Note: the PDK is modified. The flow below ran on ASAP7 with modified .lib files, in which the cells' delays, pin capacitances and power were randomly rescaled. The results are therefore not those of the original ASAP7. The other PDK files (.lef, .gds, wire RC) are unchanged.

$ cat config.mk
export PLATFORM = asap7
export DESIGN_NAME = pe_tile_sequencer_flat
export DESIGN_NICKNAME = d
export VERILOG_FILES = /design/src/rtl/pe_tile_sequencer_if.sv /design/src/rtl/pe_tile_sequencer.sv /design/src/flat_wrapper.sv
export SDC_FILE = /design/constraint.sdc
export NUM_CORES = 1
export LEC_CHECK = 0
export ABC_AREA = 1
export BC_NLDM_LIB_FILES = /design/modified/asap7sc7p5t_AO_RVT_FF_nldm_211120.lib /design/modified/asap7sc7p5t_INVBUF_RVT_FF_nldm_220122.lib /design/modified/asap7sc7p5t_OA_RVT_FF_nldm_211120.lib /design/modified/asap7sc7p5t_SIMPLE_RVT_FF_nldm_211120.lib /design/modified/asap7sc7p5t_SEQ_RVT_FF_nldm_220123.lib
export BUFFER_PORTS_ARGS = -buffer_cell BUFx3_ASAP7_75t_R
export CAP_MARGIN = 15
export CORE_MARGIN = 1
export CORE_UTILIZATION = 61
export CORNER = BC
export CTS_BUF_LIST = BUFx16f_ASAP7_75t_R
export CTS_CLUSTER_DIAMETER = 5
export DETAILED_ROUTE_END_ITERATION = 16
export PLACE_DENSITY = 0.94
export SLEW_MARGIN = 20
export SYNTH_ARGS = -nofsm -noshare
export SYNTH_HDL_FRONTEND = slang
export SYNTH_SLANG_ARGS = --single-unit
$ cat constraint.sdc
# times in ps, capacitances in fF
create_clock -name clk -period 205 [get_ports clk]
set_clock_uncertainty 5 [all_clocks]
set_input_delay 41 -clock clk [delete_from_list [all_inputs] [get_ports clk]]
set_output_delay 41 -clock clk [all_outputs]
set_load 2 [all_outputs]
$ cat src/rtl/pe_tile_sequencer_if.sv
// Handshake and SRAM/PE-array bus between the tile sequencer and its neighbours.
// master = sequencer side, slave = the SRAMs, PE array and result writer.
interface pe_tile_sequencer_if #(
    parameter int W_ADDR_WIDTH = 10,
    parameter int V_ADDR_WIDTH = 10,
    parameter int TILE_WIDTH   = 4
);
    logic                    start;
    logic                    busy;
    logic                    done;
    logic                    sram_ren_w;
    logic [W_ADDR_WIDTH-1:0] sram_raddr_w;
    logic                    sram_ren_v;
    logic [V_ADDR_WIDTH-1:0] sram_raddr_v;
    logic                    alu_start;
    logic [8:0]              cycle_num;
    logic                    pe_srstn;
    logic                    result_valid;
    logic [TILE_WIDTH-1:0]   result_tile;
    logic                    result_ready;

    modport master (
        input  start,
        input  result_ready,
        output busy,
        output done,
        output sram_ren_w,
        output sram_raddr_w,
        output sram_ren_v,
        output sram_raddr_v,
        output alu_start,
        output cycle_num,
        output pe_srstn,
        output result_valid,
        output result_tile
    );

    modport slave (
        output start,
        output result_ready,
        input  busy,
        input  done,
        input  sram_ren_w,
        input  sram_raddr_w,
        input  sram_ren_v,
        input  sram_raddr_v,
        input  alu_start,
        input  cycle_num,
        input  pe_srstn,
        input  result_valid,
        input  result_tile
    );
endinterface

$ cat src/rtl/pe_tile_sequencer.sv
// Tile sequencer in front of the PE vector-matrix array: per tile it clears the
// accumulators, streams K weight/vector read pairs, lines alu_start/cycle_num up
// with the SRAM read data and holds the finished tile until the writer takes it.
//
// state  | meaning
// -------+-------------------------------------------------------------
// IDLE   | waiting for start; PE array out of reset
// CLEAR  | one cycle of PE accumulator clear (pe_srstn low)
// FETCH  | K read pairs, k = 0..K-1
// DRAIN  | reads stopped; last beats travel through SRAM and the PE
// WRITE  | result_valid held with result_tile until result_ready
// DONE   | one-cycle done pulse, then back to IDLE
module pe_tile_sequencer #(
    parameter int ARRAY_SIZE    = 16,
    parameter int K_ACCUM_DEPTH = 32,
    parameter int NUM_TILES     = 4,
    parameter int SRAM_LATENCY  = 1,
    parameter int W_ADDR_WIDTH  = 10,
    parameter int V_ADDR_WIDTH  = 10,
    parameter int TILE_WIDTH    = 4
) (
    input logic                 clk,
    input logic                 srstn,
    pe_tile_sequencer_if.master bus
);

    localparam logic [2:0] S_IDLE  = 3'd0;
    localparam logic [2:0] S_CLEAR = 3'd1;
    localparam logic [2:0] S_FETCH = 3'd2;
    localparam logic [2:0] S_DRAIN = 3'd3;
    localparam logic [2:0] S_WRITE = 3'd4;
    localparam logic [2:0] S_DONE  = 3'd5;

    // DRAIN covers the SRAM read latency plus two cycles so the PE array has
    // registered the final accumulate beat before result_valid is raised.
    localparam int DRAIN_CYCLES = SRAM_LATENCY + 2;
    localparam int DRAIN_W      = $clog2(DRAIN_CYCLES);

    localparam logic [8:0]            K_LAST     = 9'(K_ACCUM_DEPTH - 1);
    localparam logic [TILE_WIDTH-1:0] TILE_LAST  = TILE_WIDTH'(NUM_TILES - 1);
    localparam logic [DRAIN_W-1:0]    DRAIN_LOAD = DRAIN_W'(DRAIN_CYCLES - 1);

    if (ARRAY_SIZE < 1 || K_ACCUM_DEPTH < 2 || K_ACCUM_DEPTH > 512 ||
        NUM_TILES < 1 || NUM_TILES > (1 << TILE_WIDTH) || SRAM_LATENCY < 1) begin : g_param_check
        $error("pe_tile_sequencer: parameter out of range");
    end

    logic [2:0]              state_q, state_d;
    logic [8:0]              k_q, k_d;
    logic [TILE_WIDTH-1:0]   tile_q, tile_d;
    logic [DRAIN_W-1:0]      drain_q, drain_d;

    logic                    busy_q, busy_d;
    logic                    done_q, done_d;
    logic                    pe_srstn_q, pe_srstn_d;
    logic                    ren_q, ren_d;
    logic [W_ADDR_WIDTH-1:0] raddr_w_q, raddr_w_d;
    logic [V_ADDR_WIDTH-1:0] raddr_v_q, raddr_v_d;
    logic                    result_valid_q, result_valid_d;
    logic [TILE_WIDTH-1:0]   result_tile_q, result_tile_d;

    // Alignment pipe: stage 0 sees the read issued this cycle, the last
    // stage lines up with the returning rdata and drives the PE directly.
    logic [SRAM_LATENCY-1:0]       pipe_ren_q, pipe_ren_d;
    logic [SRAM_LATENCY-1:0][8:0]  pipe_k_q, pipe_k_d;

    // Sequencing: state transitions, accumulation index, tile index, drain timer.
    always_comb begin
        state_d = state_q;
        k_d     = k_q;
        tile_d  = tile_q;
        drain_d = drain_q;
        case (state_q)
            S_IDLE: begin
                if (bus.start) begin
                    state_d = S_CLEAR;
                    tile_d  = '0;
                end
            end
            S_CLEAR: begin
                state_d = S_FETCH;
                k_d     = '0;
            end
            S_FETCH: begin
                if (k_q == K_LAST) begin
                    state_d = S_DRAIN;
                    k_d     = '0;
                    drain_d = DRAIN_LOAD;
                end else begin
                    k_d = k_q + 9'd1;
                end
            end
            S_DRAIN: begin
                if (drain_q == '0) begin
                    state_d = S_WRITE;
                end else begin
                    drain_d = drain_q - DRAIN_W'(1);
                end
            end
            S_WRITE: begin
                if (bus.result_ready) begin
                    if (tile_q == TILE_LAST) begin
                        state_d = S_DONE;
                    end else begin
                        state_d = S_CLEAR;
                        tile_d  = tile_q + TILE_WIDTH'(1);
                    end
                end
            end
            S_DONE: begin
                state_d = S_IDLE;
            end
            default: begin
                state_d = S_IDLE;
            end
        endcase
    end

    // Outputs are decoded from the next state so the registered value shows
    // up in exactly the cycles the FSM sits in that state.
    always_comb begin
        busy_d         = (state_d != S_IDLE);
        done_d         = (state_d == S_DONE);
        pe_srstn_d     = (state_d != S_CLEAR);
        ren_d          = (state_d == S_FETCH);
        raddr_w_d      = '0;
        raddr_v_d      = '0;
        result_valid_d = (state_d == S_WRITE);
        result_tile_d  = '0;
        if (ren_d) begin
            // Width-limited arithmetic gives the modulo-2^width address wrap.
            raddr_w_d = W_ADDR_WIDTH'(tile_d) * W_ADDR_WIDTH'(K_ACCUM_DEPTH) + W_ADDR_WIDTH'(k_d);
            raddr_v_d = V_ADDR_WIDTH'(k_d);
        end
        if (result_valid_d) begin
            result_tile_d = tile_d;
        end
    end

    // Shift the issued {ren, k} along; k is zeroed when no read was issued so
    // cycle_num idles at 0.
    always_comb begin
        pipe_ren_d    = '0;
        pipe_k_d      = '0;
        pipe_ren_d[0] = ren_q;
        pipe_k_d[0]   = ren_q ? k_q : 9'd0;
        for (int i = 1; i < SRAM_LATENCY; i++) begin
            pipe_ren_d[i] = pipe_ren_q[i-1];
            pipe_k_d[i]   = pipe_k_q[i-1];
        end
    end

    // State and output registers with synchronous active-low reset.
    always_ff @(posedge clk) begin
        if (!srstn) begin
            state_q        <= S_IDLE;
            k_q            <= '0;
            tile_q         <= '0;
            drain_q        <= '0;
            busy_q         <= 1'b0;
            done_q         <= 1'b0;
            pe_srstn_q     <= 1'b0;
            ren_q          <= 1'b0;
            raddr_w_q      <= '0;
            raddr_v_q      <= '0;
            result_valid_q <= 1'b0;
            result_tile_q  <= '0;
            pipe_ren_q     <= '0;
            pipe_k_q       <= '0;
        end else begin
            state_q        <= state_d;
            k_q            <= k_d;
            tile_q         <= tile_d;
            drain_q        <= drain_d;
            busy_q         <= busy_d;
            done_q         <= done_d;
            pe_srstn_q     <= pe_srstn_d;
            ren_q          <= ren_d;
            raddr_w_q      <= raddr_w_d;
            raddr_v_q      <= raddr_v_d;
            result_valid_q <= result_valid_d;
            result_tile_q  <= result_tile_d;
            pipe_ren_q     <= pipe_ren_d;
            pipe_k_q       <= pipe_k_d;
        end
    end

    assign bus.busy         = busy_q;
    assign bus.done         = done_q;
    assign bus.pe_srstn     = pe_srstn_q;
    assign bus.sram_ren_w   = ren_q;
    assign bus.sram_ren_v   = ren_q;
    assign bus.sram_raddr_w = raddr_w_q;
    assign bus.sram_raddr_v = raddr_v_q;
    assign bus.alu_start    = pipe_ren_q[SRAM_LATENCY-1];
    assign bus.cycle_num    = pipe_k_q[SRAM_LATENCY-1];
    assign bus.result_valid = result_valid_q;
    assign bus.result_tile  = result_tile_q;

endmodule

$ cat src/flat_wrapper.sv
// flat-port wrapper written by rule: the top's interface ports become plain ports
module pe_tile_sequencer_flat 
#(
    parameter int ARRAY_SIZE    = 16,
    parameter int K_ACCUM_DEPTH = 32,
    parameter int NUM_TILES     = 4,
    parameter int SRAM_LATENCY  = 1,
    parameter int W_ADDR_WIDTH  = 10,
    parameter int V_ADDR_WIDTH  = 10,
    parameter int TILE_WIDTH    = 4
)
  (clk, srstn, bus_start, bus_result_ready, bus_busy, bus_done, bus_sram_ren_w, bus_sram_raddr_w, bus_sram_ren_v, bus_sram_raddr_v, bus_alu_start, bus_cycle_num, bus_pe_srstn, bus_result_valid, bus_result_tile);
  pe_tile_sequencer_if #(.W_ADDR_WIDTH(W_ADDR_WIDTH), .V_ADDR_WIDTH(V_ADDR_WIDTH), .TILE_WIDTH(TILE_WIDTH)) bus_i ();
  input logic clk;
  input logic srstn;
  input wire logic [$bits(bus_i.start)-1:0] bus_start;
  input wire logic [$bits(bus_i.result_ready)-1:0] bus_result_ready;
  output wire logic [$bits(bus_i.busy)-1:0] bus_busy;
  output wire logic [$bits(bus_i.done)-1:0] bus_done;
  output wire logic [$bits(bus_i.sram_ren_w)-1:0] bus_sram_ren_w;
  output wire logic [$bits(bus_i.sram_raddr_w)-1:0] bus_sram_raddr_w;
  output wire logic [$bits(bus_i.sram_ren_v)-1:0] bus_sram_ren_v;
  output wire logic [$bits(bus_i.sram_raddr_v)-1:0] bus_sram_raddr_v;
  output wire logic [$bits(bus_i.alu_start)-1:0] bus_alu_start;
  output wire logic [$bits(bus_i.cycle_num)-1:0] bus_cycle_num;
  output wire logic [$bits(bus_i.pe_srstn)-1:0] bus_pe_srstn;
  output wire logic [$bits(bus_i.result_valid)-1:0] bus_result_valid;
  output wire logic [$bits(bus_i.result_tile)-1:0] bus_result_tile;
  assign bus_i.start = bus_start;
  assign bus_i.result_ready = bus_result_ready;
  assign bus_busy = bus_i.busy;
  assign bus_done = bus_i.done;
  assign bus_sram_ren_w = bus_i.sram_ren_w;
  assign bus_sram_raddr_w = bus_i.sram_raddr_w;
  assign bus_sram_ren_v = bus_i.sram_ren_v;
  assign bus_sram_raddr_v = bus_i.sram_raddr_v;
  assign bus_alu_start = bus_i.alu_start;
  assign bus_cycle_num = bus_i.cycle_num;
  assign bus_pe_srstn = bus_i.pe_srstn;
  assign bus_result_valid = bus_i.result_valid;
  assign bus_result_tile = bus_i.result_tile;
  pe_tile_sequencer #(.ARRAY_SIZE(ARRAY_SIZE), .K_ACCUM_DEPTH(K_ACCUM_DEPTH), .NUM_TILES(NUM_TILES), .SRAM_LATENCY(SRAM_LATENCY), .W_ADDR_WIDTH(W_ADDR_WIDTH), .V_ADDR_WIDTH(V_ADDR_WIDTH), .TILE_WIDTH(TILE_WIDTH)) u_core (.clk(clk), .srstn(srstn), .bus(bus_i));
endmodule
$ cat asap7_excerpts/config.mk
# Excerpt of asap7/config.mk
# The design's config.mk overrides what is set with ?=.
export DONT_USE_CELLS          = *x1p*_ASAP7* *xp*_ASAP7*
export DONT_USE_CELLS          += SDF* ICG*
export IO_PLACER_H             ?= M4
export IO_PLACER_V             ?= M5
export PLACE_DENSITY ?= 0.60
export MIN_ROUTING_LAYER       ?= M2
export MIN_CLK_ROUTING_LAYER   ?= M4
export MAX_ROUTING_LAYER       ?= M7
$ cat asap7_excerpts/tech.lef
# Excerpt of asap7/lef/asap7_tech_1x_201209.lef
LAYER M2
  TYPE ROUTING ;
  DIRECTION HORIZONTAL ;
  WIDTH 0.018 ;
  PITCH 0.045 0.036 ;
END M2
LAYER M3
  TYPE ROUTING ;
  DIRECTION VERTICAL ;
  PITCH 0.036 ;
  WIDTH 0.018 ;
END M3
LAYER M4
  TYPE ROUTING ;
  DIRECTION HORIZONTAL ;
  PITCH 0.048 ;
  WIDTH 0.024 ;
END M4
LAYER M5
  TYPE ROUTING ;
  DIRECTION VERTICAL ;
  PITCH 0.048 ;
  WIDTH 0.024 ;
END M5
LAYER M6
  TYPE ROUTING ;
  DIRECTION HORIZONTAL ;
  PITCH 0.064 ;
  WIDTH 0.032 ;
END M6
LAYER M7
  TYPE ROUTING ;
  DIRECTION VERTICAL ;
  PITCH 0.064 ;
  WIDTH 0.032 ;
  TYPE ROUTING ;
  DIRECTION VERTICAL ;
END M7
# Excerpt of asap7/lef/asap7sc7p5t_28_R_1x_220121a.lef
SITE asap7sc7p5t
  CLASS CORE ;
  SIZE 0.054 BY 0.270 ;
END asap7sc7p5t
$ cat asap7_excerpts/setRC.tcl
# Excerpt of asap7/setRC.tcl
# kohm/um and fF/um, for estimates until the routed wires are extracted.
set_layer_rc -layer M2 -resistance 4.62311E-02 -capacitance 1.84542E-01
set_layer_rc -layer M3 -resistance 3.63251E-02 -capacitance 1.53955E-01
set_layer_rc -layer M4 -resistance 2.03083E-02 -capacitance 1.89434E-01
set_layer_rc -layer M5 -resistance 1.93005E-02 -capacitance 1.71593E-01
set_layer_rc -layer M6 -resistance 1.18619E-02 -capacitance 1.76146E-01
set_layer_rc -layer M7 -resistance 1.25311E-02 -capacitance 1.47030E-01
set_wire_rc -signal -resistance 3.23151E-02 -capacitance 1.73323E-01
set_wire_rc -clock -resistance 5.13971E-02 -capacitance 1.44549E-01
$ cat asap7_excerpts/modified/cells.lib
/* modified .lib (not the original values) */
/* Excerpt of the modified library that the flow read. It holds, for a selection of cell families,
   the type with the most total area after synthesis (run 1). It also covers part of the worst setup
   path after synthesis (run 1). Delay tables are given for some arcs of that path, cut to the rows
   and columns near its slews and loads. Where several tables fit an arc's edges, the slowest sets
   its delay; tables that set no delay on this path are left out. Further tables are examples, with
   their first few index points only. All files have the units and conditions of the first. Other
   cells, attributes and tables are omitted. */
/* /design/modified/asap7sc7p5t_AO_RVT_FF_nldm_211120.lib (modified) */
library (asap7sc7p5t_AO_RVT_FF_nldm_211120) {
  delay_model : table_lookup;
  capacitive_load_unit (1,ff);
  leakage_power_unit : "1pW";
  time_unit : "1ps";
  voltage_unit : "1V";
  nom_voltage : 0.77;
  lu_table_template (delay_template_7x7_x1) {
    variable_1 : input_net_transition;
    variable_2 : total_output_net_capacitance;
  }
  power_lut_template (power_template_7x7_x1) {
    variable_1 : input_transition_time;
    variable_2 : total_output_net_capacitance;
  }
  cell (AOI21x1_ASAP7_75t_R) {
    area : 0.11664;
    leakage_power () {
      value : 109.07;
    }
    pin (Y) {
      direction : output;
      function : "(!A1 * !B) + (!A2 * !B)";
      timing () {
        related_pin : "A1";
        timing_sense : negative_unate;
        timing_type : combinational;
        cell_rise (delay_template_7x7_x1) {
          index_1 ("5, 10, 20");
          index_2 ("0.36, 0.72");
          values ( \
            "3.10343, 3.64227", \
            "3.59234, 4.19137", \
            "4.26125, 4.951" \
          );
        }
      }
      internal_power () {
        related_pin : "B";
        when : "(!A1 * !A2)";
        rise_power (power_template_7x7_x1) {
          index_1 ("5, 10");
          index_2 ("0.36, 0.72");
          values ( \
            "0.272832, 0.276849", \
            "0.268241, 0.270469" \
          );
        }
      }
    }
    pin (A1) {
      direction : input;
      capacitance : 0.905047;
      rise_capacitance : 0.892994;
      fall_capacitance : 0.905047;
    }
    pin (A2) {
      direction : input;
      capacitance : 0.795532;
      rise_capacitance : 0.794853;
      fall_capacitance : 0.795532;
    }
    pin (B) {
      direction : input;
      capacitance : 0.906383;
      rise_capacitance : 0.906383;
      fall_capacitance : 0.904565;
    }
  }
}
/* /design/modified/asap7sc7p5t_INVBUF_RVT_FF_nldm_220122.lib (modified) */
library (asap7sc7p5t_INVBUF_RVT_FF_nldm_211120) {
  lu_table_template (delay_template_7x7_x1) {
    variable_1 : input_net_transition;
    variable_2 : total_output_net_capacitance;
  }
  power_lut_template (power_template_7x7_x1) {
    variable_1 : input_transition_time;
    variable_2 : total_output_net_capacitance;
  }
  cell (BUFx2_ASAP7_75t_R) {
    area : 0.0729;
    leakage_power () {
      value : 96.5462;
    }
    pin (Y) {
      direction : output;
      function : "A";
      timing () {
        related_pin : "A";
        timing_sense : positive_unate;
        timing_type : combinational;
        cell_rise (delay_template_7x7_x1) {
          index_1 ("5, 10, 20");
          index_2 ("1.44, 2.88, 5.76");
          values ( \
            "12.5763, 14.8429, 18.862", \
            "14.0875, 16.3483, 20.3698", \
            "16.7655, 19.0122, 23.0235" \
          );
        }
      }
    }
    pin (A) {
      direction : input;
      capacitance : 0.484715;
      rise_capacitance : 0.484715;
      fall_capacitance : 0.484433;
    }
  }
  cell (INVx1_ASAP7_75t_R) {
    area : 0.04374;
    leakage_power () {
      value : 31.6377;
    }
    pin (Y) {
      direction : output;
      function : "!A";
      timing () {
        related_pin : "A";
        timing_sense : negative_unate;
        timing_type : combinational;
        cell_rise (delay_template_7x7_x1) {
          index_1 ("5, 10");
          index_2 ("0.72, 1.44, 2.88");
          values ( \
            "3.1918, 4.40543, 6.78193", \
            "4.1001, 5.43889, 7.80468" \
          );
        }
      }
      internal_power () {
        related_pin : "A";
        rise_power (power_template_7x7_x1) {
          index_1 ("5, 10, 20");
          index_2 ("0.72, 1.44");
          values ( \
            "0.134258, 0.138273", \
            "0.129267, 0.131684", \
            "0.131011, 0.131955" \
          );
        }
      }
    }
    pin (A) {
      direction : input;
      capacitance : 0.546973;
      rise_capacitance : 0.546942;
      fall_capacitance : 0.546973;
    }
  }
}
/* /design/modified/asap7sc7p5t_OA_RVT_FF_nldm_211120.lib (modified) */
library (asap7sc7p5t_OA_RVT_FF_nldm_211120) {
  lu_table_template (delay_template_7x7_x1) {
    variable_1 : input_net_transition;
    variable_2 : total_output_net_capacitance;
  }
  cell (OAI21x1_ASAP7_75t_R) {
    area : 0.11664;
    leakage_power () {
      value : 75.0912;
    }
    pin (Y) {
      direction : output;
      function : "(!A1 * !A2) + (!B)";
      timing () {
        related_pin : "B";
        timing_sense : negative_unate;
        timing_type : combinational;
        when : "(!A1 * A2)";
        cell_rise (delay_template_7x7_x1) {
          index_1 ("10, 20");
          index_2 ("0.72, 1.44, 2.88, 5.76");
          values ( \
            "3.51992, 4.31727, 5.6376, 8.01564", \
            "4.58062, 5.66516, 7.39021, 10.1427" \
          );
        }
      }
    }
    pin (A1) {
      direction : input;
      capacitance : 0.966584;
      rise_capacitance : 0.966584;
      fall_capacitance : 0.955438;
    }
    pin (A2) {
      direction : input;
      capacitance : 0.841558;
      rise_capacitance : 0.840536;
      fall_capacitance : 0.841558;
    }
    pin (B) {
      direction : input;
      capacitance : 1.07553;
      rise_capacitance : 1.07505;
      fall_capacitance : 1.07553;
    }
  }
}
/* /design/modified/asap7sc7p5t_SIMPLE_RVT_FF_nldm_211120.lib (modified) */
library (asap7sc7p5t_SIMPLE_RVT_FF_nldm_250407) {
  lu_table_template (delay_template_7x7) {
    variable_1 : input_net_transition;
    variable_2 : total_output_net_capacitance;
  }
  cell (AND3x1_ASAP7_75t_R) {
    area : 0.08748;
    cell_leakage_power : 68.3512;
    leakage_power () {
      value : 68.3512;
    }
    pin (Y) {
      direction : output;
      function : "(A * B * C)";
      timing () {
        related_pin : "A";
        timing_sense : positive_unate;
        timing_type : combinational;
        cell_rise (delay_template_7x7) {
          index_1 ("5, 10");
          index_2 ("0.72, 1.44, 2.88");
          values ( \
            "8.49823, 9.87941, 12.2379", \
            "9.17573, 10.5492, 12.904" \
          );
        }
      }
    }
    pin (A) {
      direction : input;
      capacitance : 0.58799;
      rise_capacitance : 0.58718;
      fall_capacitance : 0.58799;
    }
    pin (B) {
      direction : input;
      capacitance : 0.551202;
      rise_capacitance : 0.551202;
      fall_capacitance : 0.541148;
    }
    pin (C) {
      direction : input;
      capacitance : 0.580875;
      rise_capacitance : 0.580875;
      fall_capacitance : 0.57013;
    }
  }
  cell (FAx1_ASAP7_75t_R) {
    area : 0.20412;
    cell_leakage_power : 173.062;
    leakage_power () {
      value : 173.062;
    }
    pin (CON) {
      direction : output;
      function : "(!A * !B) + (!A * !CI) + (!B * !CI)";
    }
    pin (SN) {
      direction : output;
      function : "(A * B * !CI) + (A * !B * CI) + (!A * B * CI) + (!A * !B * !CI)";
      timing () {
        related_pin : "A";
        timing_sense : non_unate;
        timing_type : combinational;
        cell_fall (delay_template_7x7) {
          index_1 ("5, 10, 20");
          index_2 ("0.72, 1.44, 2.88");
          values ( \
            "16.9517, 22.6531, 33.9486", \
            "17.7867, 23.511, 34.8233", \
            "19.2408, 25.023, 36.3741" \
          );
        }
      }
    }
    pin (A) {
      direction : input;
      capacitance : 1.77765;
      rise_capacitance : 1.77765;
      fall_capacitance : 1.77602;
    }
    pin (B) {
      direction : input;
      capacitance : 1.95052;
      rise_capacitance : 1.94768;
      fall_capacitance : 1.95052;
    }
    pin (CI) {
      direction : input;
      capacitance : 1.43662;
      rise_capacitance : 1.43466;
      fall_capacitance : 1.43662;
    }
  }
  cell (NAND2x1_ASAP7_75t_R) {
    area : 0.08748;
    cell_leakage_power : 61.3392;
    leakage_power () {
      value : 61.3392;
    }
    pin (Y) {
      direction : output;
      function : "(!A) + (!B)";
      timing () {
        related_pin : "A";
        timing_sense : negative_unate;
        timing_type : combinational;
        cell_rise (delay_template_7x7) {
          index_1 ("10, 20, 40, 80");
          index_2 ("1.44, 2.88, 5.76, 11.52");
          values ( \
            "7.98574, 10.7288, 16.1006, 26.7436", \
            "10.2836, 13.1348, 18.5163, 29.1884", \
            "13.7008, 17.4158, 23.443, 34.1152", \
            "18.667, 23.56, 31.4414, 43.9488" \
          );
        }
      }
    }
    pin (A) {
      direction : input;
      capacitance : 0.960292;
      rise_capacitance : 0.960292;
      fall_capacitance : 0.930326;
    }
    pin (B) {
      direction : input;
      capacitance : 0.961689;
      rise_capacitance : 0.960257;
      fall_capacitance : 0.961689;
    }
  }
  cell (NOR2x1_ASAP7_75t_R) {
    area : 0.08748;
    cell_leakage_power : 40.8269;
    leakage_power () {
      value : 40.8269;
    }
    pin (Y) {
      direction : output;
      function : "(!A * !B)";
      timing () {
        related_pin : "A";
        timing_sense : negative_unate;
        timing_type : combinational;
        cell_rise (delay_template_7x7) {
          index_1 ("10, 20, 40");
          index_2 ("0.72, 1.44, 2.88");
          values ( \
            "6.39697, 7.95498, 10.9228", \
            "7.65188, 9.50947, 12.8072", \
            "9.33835, 11.624, 15.5693" \
          );
        }
      }
    }
    pin (A) {
      direction : input;
      capacitance : 0.795291;
      rise_capacitance : 0.768508;
      fall_capacitance : 0.795291;
    }
    pin (B) {
      direction : input;
      capacitance : 0.806059;
      rise_capacitance : 0.806059;
      fall_capacitance : 0.804628;
    }
  }
  cell (OR2x6_ASAP7_75t_R) {
    area : 0.17496;
    cell_leakage_power : 281.456;
    leakage_power () {
      value : 281.456;
    }
    pin (Y) {
      direction : output;
      function : "(A) + (B)";
      timing () {
        related_pin : "A";
        timing_sense : positive_unate;
        timing_type : combinational;
        cell_rise (delay_template_7x7) {
          index_1 ("5, 10");
          index_2 ("2.88, 5.76, 11.52");
          values ( \
            "10.3204, 11.6376, 13.8501", \
            "11.4032, 12.7175, 14.9325" \
          );
        }
      }
    }
    pin (A) {
      direction : input;
      capacitance : 1.12409;
      rise_capacitance : 1.12409;
      fall_capacitance : 1.12317;
    }
    pin (B) {
      direction : input;
      capacitance : 1.11929;
      rise_capacitance : 1.0942;
      fall_capacitance : 1.11929;
    }
  }
  cell (TIELOx1_ASAP7_75t_R) {
    area : 0.04374;
    cell_leakage_power : 1.14819;
    leakage_power () {
      value : 1.14819;
    }
    pin (L) {
      direction : output;
      function : "0";
    }
  }
  cell (XNOR2x2_ASAP7_75t_R) {
    area : 0.16038;
    cell_leakage_power : 172.889;
    leakage_power () {
      value : 172.889;
    }
    pin (Y) {
      direction : output;
      function : "(A * B) + (!A * !B)";
      timing () {
        related_pin : "A";
        timing_sense : non_unate;
        timing_type : combinational;
        cell_rise (delay_template_7x7) {
          index_1 ("5, 10, 20");
          index_2 ("1.44, 2.88");
          values ( \
            "10.7824, 11.9614", \
            "11.3832, 12.565", \
            "12.4347, 13.6151" \
          );
        }
      }
    }
    pin (A) {
      direction : input;
      capacitance : 0.800858;
      rise_capacitance : 0.796114;
      fall_capacitance : 0.800858;
    }
    pin (B) {
      direction : input;
      capacitance : 0.750612;
      rise_capacitance : 0.750612;
      fall_capacitance : 0.679481;
    }
  }
}
/* /design/modified/asap7sc7p5t_SEQ_RVT_FF_nldm_220123.lib (modified) */
library (asap7sc7p5t_SEQ_RVT_FF_nldm_220123) {
  lu_table_template (delay_template_7x7) {
    variable_1 : input_net_transition;
    variable_2 : total_output_net_capacitance;
  }
  power_lut_template (passive_power_template_7x1) {
    variable_1 : input_transition_time;
  }
  cell (DFFHQNx1_ASAP7_75t_R) {
    area : 0.2916;
    leakage_power () {
      value : 191.386;
    }
    pin (QN) {
      direction : output;
      function : "IQN";
      timing () {
        related_pin : "CLK";
        timing_sense : non_unate;
        timing_type : rising_edge;
        cell_fall (delay_template_7x7) {
          index_1 ("5, 10");
          index_2 ("5.76, 11.52");
          values ( \
            "46.8957, 60.6389", \
            "48.3172, 62.0467" \
          );
        }
      }
    }
    pin (CLK) {
      direction : input;
      capacitance : 0.52723;
      rise_capacitance : 0.522623;
      fall_capacitance : 0.52723;
      internal_power () {
        when : "(!D * !QN)";
        fall_power (passive_power_template_7x1) {
          index_1 ("5, 10");
          values ( \
            "0.751836, 0.745767" \
          );
        }
      }
    }
    pin (D) {
      direction : input;
      capacitance : 0.627563;
      rise_capacitance : 0.627563;
      fall_capacitance : 0.625449;
    }
    ff (IQN,IQNN) {
      clocked_on : "CLK";
      next_state : "!D";
    }
  }
}
(results with the modified .lib)
Use of the excerpt's cells after synthesis (run 1)
instances and area
  cell type                      count  area (um2)
  DFFHQNx1                       51     14.872
  INVx1                          66     2.887
  AOI21x1                        24     2.799
  NOR2x1                         30     2.624
  AND3x1                         26     2.274
  OAI21x1                        11     1.283
  NAND2x1                        14     1.225
  BUFx2                          10     0.729
  FAx1                           1      0.204
  OR2x6                          1      0.175
  XNOR2x2                        1      0.160
  TIELOx1                        1      0.044
  types not in the excerpt (18)  57     6.896
  all cells                      293    36.173

Cell delays on the worst setup path before layout (run 1)
No wires, ideal clock.

launch
  kind = register to register
  launch clock arrival = 0.0 ps

arcs
  cell type  timing arc  edge in and out  input transition (ps)  fanout  output load (fF)  arc delay (ps)  output arrival (ps)
  DFFHQNx1   CLK -> QN   rise -> fall     0.0                    6       5.77              45.5            45.5
  NAND2x1    A -> Y      fall -> rise     35.6                   6       3.76              18.3            63.8
  NOR2x1     A -> Y      rise -> fall     22.8                   1       1.08              9.8             73.5
  OAI21x1    B -> Y      fall -> rise     10.5                   3       2.50              5.4             78.9
  OAI21x1    B -> Y      rise -> fall     12.6                   5       4.86              10.4            89.4
  NOR2x2     A -> Y      fall -> rise     16.1                   2       2.32              8.2             97.5
  FAx1       A -> SN     rise -> fall     9.8                    1       0.80              18.4            115.9
  NOR2x1     A -> Y      fall -> rise     13.4                   1       0.63              6.6             122.5

end of the path
  arrival time = 122.5 ps
  required time = 185.9 ps
  slack = 63.4 ps

(results with the modified .lib)
==> results of run 1 <==
==> power groups by stage <==
stage               Sequential, W  Clock [W]  Combinational [W]
floorplan                0.000411          0          0.0000484
global placement         0.000411          0          0.0000566
detailed placement       0.000411          0          0.0000576
CTS                      0.000401   0.000305          0.0000581
global route             0.000400   0.000314          0.0000608
finish                   0.000400   0.000304          0.0000582
==> per-layer routing <==
layer / global-route usage (%) / share of wire [%]
M2: 16.4 / 37
M3: 16.9 / 52
M4: 2.32 / 7.1
M5: 2.73 / 3.1
M6: 0 / 0
M7: 0 / 0
==> critical path: stages (launching register included) <==
cell and delay, ps:
DFFHQNx1_ASAP7_75t_R 51, NOR2x2_ASAP7_75t_R 15, NAND2x1_ASAP7_75t_R 7, AO21x2_ASAP7_75t_R 8, NAND2x1_ASAP7_75t_R 5, OR2x6_ASAP7_75t_R 13, NOR2x2_ASAP7_75t_R 15, INVx1_ASAP7_75t_R 14
NOR2x1_ASAP7_75t_R 7
==> final cells by class <==
cell class / instances / area share, %
clock inverter: 3 / 1.20
inverter: 68 / 7.14
timing repair buffer: 43 / 8.81
multi-input combinational: 162 / 40.3
sequential: 51 / 34.8
clock buffer: 5 / 3.76
tap: 56 / 3.83
tie: 1 / 0.102
==> metrics by stage <==
stage	cells	setup WS (ps)	hold slack (ps)	cell area [um2]
floorplan	293	63.4	25.1	36.2
global placement	381	54.8	25.4	40.6
detailed placement	381	51.7	25.6	40.6
CTS	389	53.6	22.1	42.7
global route	389	47.5	21.7	42.7
finish	389	52.4	21.5	42.7
==> synth_stat cells <==
library cell	n	area (um2)
NAND3x1_ASAP7_75t_R	1	0.160
INVx3_ASAP7_75t_R	1	0.0729
TIELOx1_ASAP7_75t_R	1	0.0437
OAI21x1_ASAP7_75t_R	11	1.28
NAND2x2_ASAP7_75t_R	1	0.146
BUFx2_ASAP7_75t_R	10	0.729
AND2x2_ASAP7_75t_R	12	1.05
NAND2x1_ASAP7_75t_R	14	1.22
AO21x1_ASAP7_75t_R	7	0.612
BUFx12f_ASAP7_75t_R	1	0.262
DFFHQNx1_ASAP7_75t_R	51	14.9
OAI22x1_ASAP7_75t_R	1	0.146
AOI21x1_ASAP7_75t_R	24	2.80
INVx4_ASAP7_75t_R	1	0.0875
XNOR2x2_ASAP7_75t_R	1	0.160
FAx1_ASAP7_75t_R	1	0.204
AND2x4_ASAP7_75t_R	6	0.875
AND3x2_ASAP7_75t_R	3	0.306
AND3x4_ASAP7_75t_R	1	0.204
AOI22x1_ASAP7_75t_R	2	0.292
OR2x6_ASAP7_75t_R	1	0.175
NOR2x1_ASAP7_75t_R	30	2.62
INVx1_ASAP7_75t_R	66	2.89
AO21x2_ASAP7_75t_R	1	0.102
AO31x2_ASAP7_75t_R	2	0.467
NOR2x2_ASAP7_75t_R	7	1.02
AND3x1_ASAP7_75t_R	26	2.27
AND4x2_ASAP7_75t_R	1	0.117
XOR2x2_ASAP7_75t_R	1	0.160
OA21x2_ASAP7_75t_R	8	0.816
==> cell families after synthesis <==
family | count (synthesis) | synth area share, %
compound gates | 56 | 18.0
xor+xnor | 2 | 0.887
fa+ha+maj | 1 | 0.564
buf+inv | 79 | 11.2
flops | 51 | 41.1
other cells | 1 | 0.121
simple gates | 103 | 28.1
==> registers in the layout (all words and copies together) (netlist names) <==
name / cells
u_core.bus.result_valid: 1
u_core.bus.sram_raddr_w: 5
u_core.drain_q: 2
u_core.bus.done: 1
u_core.bus.sram_raddr_v: 9
u_core.bus.cycle_num: 9
u_core.bus.sram_ren_v: 1
u_core.bus.result_tile: 4
u_core.bus.busy: 1
u_core.state_q: 3
u_core.tile_q: 4
u_core.bus.alu_start: 1
u_core.k_q: 9
u_core.bus.pe_srstn: 1
==> final timing paths <==
kind | to | slack, ps | depth (start not counted)
worst max-delay path | u_core.bus.sram_raddr_w[6]$_SDFF_PN0_ | 52 | 8
worst min-delay path | u_core.bus.done$_SDFF_PN0_ | 22 | 3
worst max register to register | u_core.bus.sram_raddr_w[6]$_SDFF_PN0_ | 52 | 8
worst min register to register | u_core.bus.alu_start$_SDFF_PN0_ | 25 | 1
==> impl_summary.log, run 1 <==
[metrics] fraction of final layout cells with drive strength greater than 1: 29.4%
[metrics] type of the tightest min-delay check: in -> reg
[metrics] DR pass1 iterations: 2
[metrics] TritonCTS Buffers: 5
[metrics] total detailed-routing wirelength: 589 um
[metrics] Setup violations, final: 0
[metrics] GP Congestion: 0.531
[metrics] M4 WL post-DR: 42 um
[metrics] row count: 28
[metrics] HPWL after detailed placement: 470 um
[metrics] core region area: 58.0 um2
[metrics] outcome: finished clean
[metrics] Seq/Total Area, Yosys: 41.1%
[metrics] number of standard cells after synthesis: 293
[metrics] vias in the first global route: 2210
[metrics] Required @ worst endpoint: 223 ps
[metrics] final layout net count: 337
[metrics] leakage component of the power: 31.5 nW
[metrics] Clk Latency, worst-skew pair: 32 ps
[metrics] #FFs+latches synth: 51
[metrics] Final ANT Viol Nets: 0
[metrics] Clock Sinks: 51
[metrics] Peak VDD IR: 0.00528 V
[metrics] maximum capacitance violations: 0
[metrics] combinational power share: 7.6%
[metrics] internal power: 0.000564 W
[metrics] reg2reg start: u_core.state_q[0]$_SDFF_PN0_
[metrics] remaining global-route overflow: 0
[metrics] most common library cell in the layout ignoring fill and taps: INVx1_ASAP7_75t_R
[metrics] area occupied by multi-input gates: 17.2 um2
[metrics] number of port buffers: 42
[metrics] class of the most critical setup path: reg -> reg
[metrics] Boundary Pins: 44
[metrics] clock transition at the register clock pins on the worst setup and hold paths after CTS: 11 ps
[metrics] amount of wire on M3 after detailed routing: 309 um
[metrics] RSZ-0062 raised after global routing: no
[metrics] final sum of negative setup slack: 0 ps
[metrics] Sequential Power Share: 52.5%
[metrics] proportion of total power due to net switching: 26.0%
[metrics] average footprint of a synthesized cell: 0.123 um2
[metrics] die width: 9.70 um
[metrics] final antenna diode count: 0
[metrics] number of resized instances in the post-cts repair step: 0
[metrics] CTS H-tree lvls: 2
[metrics] Clock power frac: 39.9%
[metrics] Post-CTS Hold Buffers: 0
[metrics] post-synth cell types: 30
[metrics] synth-to-layout area growth: 18.0%
[metrics] fill cell total of the finished layout: 277
[metrics] count of warnings emitted by yosys: 1
[metrics] drt via density: 6.04
[metrics] Syn Nets: 298
[metrics] post-layout utilization of the core: 73.6%
[metrics] buffers from clock root to sink, at most: 2
[metrics] Root Buffer: BUFx16f_ASAP7_75t_R
[metrics] die area: 94.1 um2
[metrics] worst rel slew slack: 86.4%
[metrics] Residual DRC: 0
[metrics] final period utilization: 74.4%
[metrics] cell area power density: 17900 mW/mm2
[metrics] commonest non-fill, non-tap cells in the layout: INVx1_ASAP7_75t_R, DFFHQNx1_ASAP7_75t_R, BUFx3_ASAP7_75t_R
[metrics] routed length per placed instance: 1.51 um
[metrics] transition time of the tightest slew-check pin: 43.4 ps
[metrics] First DRT Iteration DRCs: 7
[metrics] vertical die dimension: 9.70 um
[metrics] highest achievable clock rate: 6550 MHz
[metrics] Hold Startpoint: bus_start
[metrics] final worst path period need: 153 ps
[metrics] GR Util All Layers: 7.92%
[metrics] Max Transition Viols Final: 0
[metrics] critical path arrival: 171 ps
[metrics] post-layout power: 0.000762 W
[metrics] startpoint type of the worst setup path: flip-flop
[metrics] CTS tree: done
[metrics] count of buffers added by post-CTS timing repair for setup: 0
[metrics] Initial Utilization: 62.4%
[metrics] first-pass GRT wire length: 978 um
[metrics] crit end category: flip-flop
[metrics] wl on M2: 218 um
[metrics] count of endpoints failing hold in the final timing report: 0
[metrics] top fanout value on the critical path: 11
[metrics] sequential cell area in the final layout: 14.9 um2
[metrics] cell area after synthesis: 36.2 um2
[metrics] maximum number of pins on one net before global-route repair: 20
[metrics] sw power: 0.000198 W
[metrics] Critical path origin: u_core.state_q[0]$_SDFF_PN0_
[metrics] vias after detailed routing: 2349
Power figures use the tool's default switching activity.
==> inputs of run 2 (changes only) <==
ABC_AREA = 0   (was 1)
CORE_UTILIZATION = 57   (was 61)
PLACE_DENSITY = 0.9   (was 0.94)
clock period = 150 ps   (was 205 ps; I/O delays follow)
(results with the modified .lib)
==> run 2 against run 1 <==
  * The flow now finishes with violations (negative setup slack)
  * Largest power group unchanged
  * Synthesized cell count is 4.8% lower
  * Wire length is 18% higher
  * Die area is 2.6% higher
==> impl_summary.log, run 2 <==
[metrics] post-layout utilization of the core: 78.5% (was 73.6%)
[metrics] critical path arrival: 176 ps (was 171 ps)
[metrics] synth-to-layout area growth: 32.2% (was 18.0%)
[metrics] buffers from clock root to sink, at most: 2 (unchanged)
[metrics] transition time of the tightest slew-check pin: 30.9 ps (was 43.4 ps)
[metrics] core region area: 58.8 um2 (was 58.0 um2)
[metrics] Final Non-Filler Cells: 428 (was 389)
[metrics] dpl cells: 412 (was 381)
[metrics] vertical die dimension: 9.83 um (was 9.70 um)
[metrics] First DRT Iteration DRCs: 78 (was 7)
[metrics] type of the tightest min-delay check: in -> reg (unchanged)
[metrics] vias after detailed routing: 2717 (was 2349)
[metrics] cell area power density: 23300 mW/mm2 (was 17900 mW/mm2)
[metrics] ranking of synthesized cells by area: DFFHQNx1_ASAP7_75t_R, AND2x2_ASAP7_75t_R, AND3x1_ASAP7_75t_R (was DFFHQNx1_ASAP7_75t_R, INVx1_ASAP7_75t_R, AOI21x1_ASAP7_75t_R)
[metrics] class of the most critical setup path: reg -> reg (unchanged)
[metrics] wl on M2: 240 um (was 218 um)
[metrics] number of standard cells after synthesis: 279 (was 293)
[metrics] final antenna diode count: 0 (unchanged)
[metrics] Max Transition Viols Final: 0 (unchanged)
[metrics] failing checks: negative setup slack
[metrics] Clk Latency, worst-skew pair: 31 ps (was 32 ps)
[metrics] library cell with the largest summed area after synthesis: DFFHQNx1_ASAP7_75t_R (unchanged)
[metrics] final sum of negative setup slack: -22.5 ps (was 0 ps)
[metrics] Root Buffer: BUFx16f_ASAP7_75t_R (unchanged)
[metrics] final layout net count: 376 (was 337)
[metrics] post-layout power: 0.00107 W (was 0.000762 W)
[metrics] amount of wire on M3 after detailed routing: 357 um (was 309 um)
[metrics] HPWL after detailed placement: 496 um (was 470 um)
[metrics] highest achievable clock rate: 6330 MHz (was 6550 MHz)
[metrics] top fanout value on the critical path: 6 (was 11)
[metrics] outcome: finished, violations left (was finished clean)
[metrics] worst rel slew slack: 90.3% (was 86.4%)
[metrics] post-synth cell types: 34 (was 30)
[metrics] clock transition at the register clock pins on the worst setup and hold paths after CTS: 10 ps (was 11 ps)
[metrics] GR Util All Layers: 8.96% (was 7.92%)
[metrics] cell area after synthesis: 34.9 um2 (was 36.2 um2)
[metrics] Boundary Pins: 44 (unchanged)
[metrics] commonest non-fill, non-tap cells in the layout: BUFx3_ASAP7_75t_R, DFFHQNx1_ASAP7_75t_R, INVx1_ASAP7_75t_R (was INVx1_ASAP7_75t_R, DFFHQNx1_ASAP7_75t_R, BUFx3_ASAP7_75t_R)
[metrics] routed length per placed instance: 1.62 um (was 1.51 um)
[metrics] Initial Utilization: 59.4% (was 62.4%)
[metrics] area fraction of the dominant cell type after synthesis: 42.6% (was 41.1%)
[metrics] CTS tree: done (unchanged)
[metrics] maximum number of pins on one net before global-route repair: 17 (was 20)
[metrics] Required @ worst endpoint: 168 ps (was 223 ps)
[metrics] most common library cell in the layout ignoring fill and taps: BUFx3_ASAP7_75t_R (was INVx1_ASAP7_75t_R)
[metrics] #FFs+latches synth: 51 (unchanged)
[metrics] TritonCTS Buffers: 5 (unchanged)
[metrics] Post-CTS Hold Buffers: 0 (unchanged)
[metrics] count of endpoints failing hold in the final timing report: 0 (unchanged)
[metrics] Final ANT Viol Nets: 0 (unchanged)
[metrics] DR pass1 iterations: 3 (was 2)
[metrics] leakage component of the power: 39.1 nW (was 31.5 nW)
[metrics] RSZ-0062 raised after global routing: yes (was no)
[metrics] CTS H-tree lvls: 2 (unchanged)
[metrics] total detailed-routing wirelength: 694 um (was 589 um)
[metrics] Peak VDD IR: 0.00632 V (was 0.00528 V)
[metrics] average footprint of a synthesized cell: 0.125 um2 (was 0.123 um2)
[metrics] vias in the first global route: 2423 (was 2210)
[metrics] number of port buffers: 42 (unchanged)
[metrics] count of warnings emitted by yosys: 1 (unchanged)
[metrics] crit path setup slack, layout: -8.04 ps (was 52.4 ps)
[metrics] Clock Sinks: 51 (unchanged)
[metrics] fraction of final layout cells with drive strength greater than 1: 46.8% (was 29.4%)
[metrics] GP Congestion: 0.529 (was 0.531)
[metrics] final worst path period need: 158 ps (was 153 ps)
[metrics] crit end category: flip-flop (unchanged)
[metrics] row count: 28 (unchanged)
[metrics] Residual DRC: 0 (unchanged)
[metrics] most instantiated library cell after synthesis: DFFHQNx1_ASAP7_75t_R (was INVx1_ASAP7_75t_R)
[metrics] Seq/Total Area, Yosys: 42.6% (was 41.1%)
[metrics] maximum capacitance violations: 0 (unchanged)
[metrics] drt via density: 6.35 (was 6.04)
[metrics] final period utilization: 105% (was 74.4%)
[metrics] startpoint type of the worst setup path: flip-flop (unchanged)
[metrics] most numerous cell types in the synthesized netlist: DFFHQNx1_ASAP7_75t_R, INVx1_ASAP7_75t_R, AND2x2_ASAP7_75t_R (was INVx1_ASAP7_75t_R, DFFHQNx1_ASAP7_75t_R, NOR2x1_ASAP7_75t_R)
[metrics] die width: 9.83 um (was 9.70 um)
[metrics] M4 WL post-DR: 77 um (was 42 um)
[metrics] Synth async-reset ratio: 0% (unchanged)
[metrics] remaining global-route overflow: 0 (unchanged)
[metrics] Setup violations, final: 3 (was 0)
[metrics] first-pass GRT wire length: 1120 um (was 978 um)
[metrics] Syn Nets: 284 (was 298)
[metrics] most common flop cell mapped by yosys: DFFHQNx1_ASAP7_75t_R (unchanged)
[metrics] die area: 96.5 um2 (was 94.1 um2)
==> run 2: changes by cell type after synthesis, moves of 6 or more <==
cell                 before  now
AOI21x1_ASAP7_75t_R      24    2
INVx1_ASAP7_75t_R        66   46
NOR2x1_ASAP7_75t_R       30   11
AND2x2_ASAP7_75t_R       12   29
OR3x1_ASAP7_75t_R         0   12
AO21x1_ASAP7_75t_R        7   15
NOR2x2_ASAP7_75t_R        7    0
AND2x4_ASAP7_75t_R        6    0
AND4x1_ASAP7_75t_R        0    6
==> run 2: what timing repair did <==
action                                  4_1_cts  5_1_grt
gates resized for setup                       2        1
endpoints found under the setup margin        4        4
pin swaps                                     9        4
setup buffers                                 2        6
==> run 2: stage by stage <==
step / hold WS [ps] / setup WS, ps / instance area, um2
floorplan: 21.6 / -21.5 / 34.9
global placement: 29.0 / -8.61 / 43.5
detailed placement: 28.5 / -11.7 / 43.5
CTS: 6.20 / -8.19 / 45.5
global route: 6.65 / -11.8 / 46.1
finish: 6.74 / -8.04 / 46.1
==> run 2: cells by family (layout without fill, tap and decap cells) <==
kind of cell,after synthesis,in the layout,share of synthesized area [%]
flops,51,51,42.6
simple gates,106,106,27.7
other cells,1,1,0.125
fa+ha+maj,3,3,1.34
buf+inv,67,160,10.7
compound gates,46,46,15.2
xor+xnor,5,5,2.30
==> run 2: power by group <==
part / internal (W) / switching [W]
clock: 0.000203 / 0.000201
combinational: 0.0000543 / 0.0000673
sequential: 0.000544 / 0.00000506
total: 0.000802 / 0.000273
==> run 2: path summary, 6_finish.rpt <==
kind	slack, ps	depth (start not counted)	from	to
setup / recovery	-8	9	u_core.k_q[1]$_SDFF_PN0_	u_core.bus.sram_raddr_w[9]$_SDFF_PN0_
hold / removal	7	2	srstn	u_core.drain_q[1]$_SDFFE_PN0P_
setup reg to reg	-8	9	u_core.k_q[1]$_SDFF_PN0_	u_core.bus.sram_raddr_w[9]$_SDFF_PN0_
hold reg to reg	29	2	u_core.bus.sram_ren_v$_SDFF_PN0_	u_core.bus.cycle_num[2]$_SDFF_PN0_
==> run 2: area by class of cell <==
type                            instances  area [um2]
Clock inverter                          3       0.277
Tie cell                                1      0.0437
Tap cell                               56        1.63
Fill cell                             247        12.7
Clock buffer                            5        1.60
Inverter                               49        2.26
Timing Repair Buffer                  103        9.13
Sequential cell                        51        14.9
Multi-Input combinational cell        160        16.3
==> run 2: per-layer routing <==
| layer | vias up | share of wire (%) | global-route usage [%] |
|---|---|---|---|
| M6 | 0 | 0 | 0 |
| M3 | 199 | 51 | 19.1 |
| M7 | - | 0 | 0 |
| M4 | 29 | 11 | 2.95 |
| M2 | 1413 | 35 | 18.5 |
| M1 | 1076 | - | - |
| M5 | 0 | 2.7 | 2.82 |
==> run 2: critical path, cell delays in order (launching register included) <==
cell and delay [ps]:
DFFHQNx1_ASAP7_75t_R 39, OR5x1_ASAP7_75t_R 30, OR4x1_ASAP7_75t_R 21, OA21x2_ASAP7_75t_R 10, INVx5_ASAP7_75t_R 4, FAx1_ASAP7_75t_R 9
INVx1_ASAP7_75t_R 5, MAJx2_ASAP7_75t_R 10, MAJx2_ASAP7_75t_R 10, AND2x2_ASAP7_75t_R 7
==> inputs of run 3 (changes only) <==
REMOVE_ABC_BUFFERS = 1   (was not set)
(results with the modified .lib)
==> run 3 against run 2 <==
  * The run still ends with negative setup slack unresolved
  * Worst hold slack better by 3.0 ps
  * Combinational power about the same
  * Via count down 2.2%
  * Critical path depth grew 1
  * Flip-flop and latch count stayed put
  * Count of clock-buffer cells in the layout is the same
  * Sequential power is essentially flat
  * Global-route usage up 0.26 points
  * Sequential share of layout area is 0.41 points higher
  * Non-clock buffer count decreased by 7
==> impl_summary.log, run 3 (synthesis results as in run 2) <==
[metrics] leakage component of the power: 37.9 nW (was 39.1 nW)
[metrics] vertical die dimension: 9.83 um (unchanged)
[metrics] final layout net count: 369 (was 376)
[metrics] core region area: 58.8 um2 (unchanged)
[metrics] Sequential Power Share: 50.4% (was 51.1%)
[metrics] buffers from clock root to sink, at most: 2 (unchanged)
[metrics] CTS H-tree lvls: 2 (unchanged)
[metrics] Residual DRC: 0 (unchanged)
[metrics] crit path setup slack, layout: -9.05 ps (was -8.04 ps)
[metrics] Peak VDD IR: 0.00684 V (was 0.00632 V)
[metrics] startpoint type of the worst setup path: flip-flop (unchanged)
[metrics] Boundary Pins: 44 (unchanged)
[metrics] top fanout value on the critical path: 6 (unchanged)
[metrics] HPWL after detailed placement: 512 um (was 496 um)
[metrics] GP Congestion: 0.542 (was 0.529)
[metrics] row count: 28 (unchanged)
[metrics] clock transition at the register clock pins on the worst setup and hold paths after CTS: 10 ps (about the same)
[metrics] sw power: 0.000283 W (was 0.000273 W)
[metrics] DR pass1 iterations: 4 (was 3)
[metrics] transition time of the tightest slew-check pin: 37.5 ps (was 30.9 ps)
[metrics] Clk Latency, worst-skew pair: 31 ps (about the same)
[metrics] Final Non-Filler Cells: 421 (was 428)
[metrics] remaining global-route overflow: 0 (unchanged)
[metrics] commonest non-fill, non-tap cells in the layout: BUFx3_ASAP7_75t_R, DFFHQNx1_ASAP7_75t_R, INVx1_ASAP7_75t_R (unchanged)
[metrics] number of port buffers: 42 (unchanged)
[metrics] Clock power frac: 38.4% (was 37.6%)
[metrics] synth-to-layout area growth: 30.5% (was 32.2%)
[metrics] fill cell total of the finished layout: 257 (was 247)
[metrics] cell area power density: 23900 mW/mm2 (was 23300 mW/mm2)
[metrics] final worst path period need: 159 ps (was 158 ps)
[metrics] First DRT Iteration DRCs: 60 (was 78)
[metrics] Clock Sinks: 51 (unchanged)
[metrics] maximum number of pins on one net before global-route repair: 19 (was 17)
[metrics] RSZ-0062 raised after global routing: yes (unchanged)
[metrics] internal power: 0.000804 W (was 0.000802 W)
[metrics] die width: 9.83 um (unchanged)
[metrics] die area: 96.5 um2 (unchanged)
[metrics] first-pass GRT wire length: 1150 um (was 1120 um)
[metrics] total detailed-routing wirelength: 698 um (was 694 um)
[metrics] final period utilization: 106% (was 105%)
[metrics] outcome: finished, violations left (unchanged)
[metrics] crit end category: flip-flop (unchanged)
[metrics] proportion of total power due to net switching: 26.1% (was 25.4%)
[metrics] most common library cell in the layout ignoring fill and taps: BUFx3_ASAP7_75t_R (unchanged)
[metrics] combinational power share: 11.1% (was 11.3%)
[metrics] Max Transition Viols Final: 0 (unchanged)
[metrics] class of the most critical setup path: reg -> reg (unchanged)
[metrics] final antenna diode count: 0 (unchanged)
[metrics] vias after detailed routing: 2656 (was 2717)
[metrics] type of the tightest min-delay check: in -> reg (unchanged)
[metrics] vias in the first global route: 2515 (was 2423)
[metrics] Root Buffer: BUFx16f_ASAP7_75t_R (unchanged)
[metrics] Final ANT Viol Nets: 0 (unchanged)
[metrics] Required @ worst endpoint: 170 ps (was 168 ps)
[metrics] critical path arrival: 179 ps (was 176 ps)
[metrics] GR Util All Layers: 9.22% (was 8.96%)
[metrics] failing checks: negative setup slack (unchanged)
[metrics] Post-Place Worst Slack: -11.7 ps (about the same)
[metrics] routed length per placed instance: 1.66 um (was 1.62 um)
[metrics] dpl cells: 409 (was 412)
[metrics] worst rel slew slack: 88.3% (was 90.3%)
[metrics] count of endpoints failing hold in the final timing report: 0 (unchanged)
[metrics] TritonCTS Buffers: 5 (unchanged)
[metrics] drt via density: 6.31 (was 6.35)
[metrics] highest achievable clock rate: 6290 MHz (was 6330 MHz)
[metrics] Setup violations, final: 15 (was 3)
[metrics] maximum capacitance violations: 0 (unchanged)
[metrics] CTS tree: done (unchanged)
[metrics] Initial Utilization: 59.4% (unchanged)
[metrics] fraction of final layout cells with drive strength greater than 1: 46.3% (was 46.8%)
## run 3: final timing paths
path	cells after the start	slack (ps)	to	start
max	10	-9	u_core.bus.sram_raddr_w[9]$_SDFF_PN0_	u_core.state_q[2]$_SDFF_PN0_
min	2	10	u_core.tile_q[0]$_SDFF_PN0_	srstn
max reg2reg	10	-9	u_core.bus.sram_raddr_w[9]$_SDFF_PN0_	u_core.state_q[2]$_SDFF_PN0_
min reg2reg	2	32	u_core.bus.cycle_num[2]$_SDFF_PN0_	u_core.bus.sram_ren_v$_SDFF_PN0_
## run 3: worst max-delay path: stages (launching register included)
cell,delay (ps)
DFFHQNx1_ASAP7_75t_R,41
BUFx3_ASAP7_75t_R,20
OR3x1_ASAP7_75t_R,19
NOR3x1_ASAP7_75t_R,7
AO211x2_ASAP7_75t_R,10
INVx3_ASAP7_75t_R,4
FAx1_ASAP7_75t_R,12
INVx1_ASAP7_75t_R,5
MAJx2_ASAP7_75t_R,11
MAJx2_ASAP7_75t_R,11
AND2x2_ASAP7_75t_R,7
## run 3: layer usage
metal	vias up	track usage, %	routed length, um
M3	156	20.8	376
M2	1406	18.8	245
M4	32	2.16	60
M5	0	2.69	16
M6	0	0	0
M1	1062	-	-
M7	-	0	0
## run 3: stage by stage
| step | setup TNS (ps) | hold WS (ps) | power (W) | utilization, % | cell area (um2) |
|---|---|---|---|---|---|
| 5_1_grt | -82.2 | 9.43 | 0.00110 | 77.5 | 45.5 |
| 2_1_floorplan | -105 | 21.0 | 0.000633 | - | 33.4 |
| 3_3_place_gp | -24.8 | 30.0 | 0.000675 | 73.4 | 43.1 |
| 4_1_cts | -20.5 | 9.49 | 0.00109 | 77.5 | 45.5 |
| 3_5_place_dp | -36.0 | 31.0 | 0.000677 | 73.4 | 43.1 |
| 6_report | -44.5 | 9.79 | 0.00109 | 77.5 | 45.5 |
## run 3: timing repair
| item | CTS | global route |
|---|---|---|
| pin swaps | 12 | 1 |
| setup buffers | 4 | 0 |
| hold buffers | 0 | 0 |
| gates resized for setup | 5 | 1 |
| endpoints found under the setup margin | 4 | 19 |
## run 3: area by class of cell
type / count / area [um2] / share of cell area [%]
inverter: 49 / 2.27 / 4.99
sequential: 51 / 14.9 / 32.7
tie: 1 / 0.0437 / 0.0960
tap: 56 / 1.63 / 3.59
multi-input combinational: 160 / 16.3 / 35.7
clock inverter: 3 / 0.335 / 0.736
timing repair buffer: 96 / 8.51 / 18.7
clock buffer: 5 / 1.60 / 3.52
## run 3: power by group through the flow
stage,sequential [W],combinational [W],clock (W)
3_3_place_gp,0.000563,0.000112,0
2_1_floorplan,0.000566,0.0000669,0
4_1_cts,0.000549,0.000120,0.000418
3_5_place_dp,0.000563,0.000114,0
5_1_grt,0.000548,0.000125,0.000430
6_report,0.000548,0.000121,0.000418
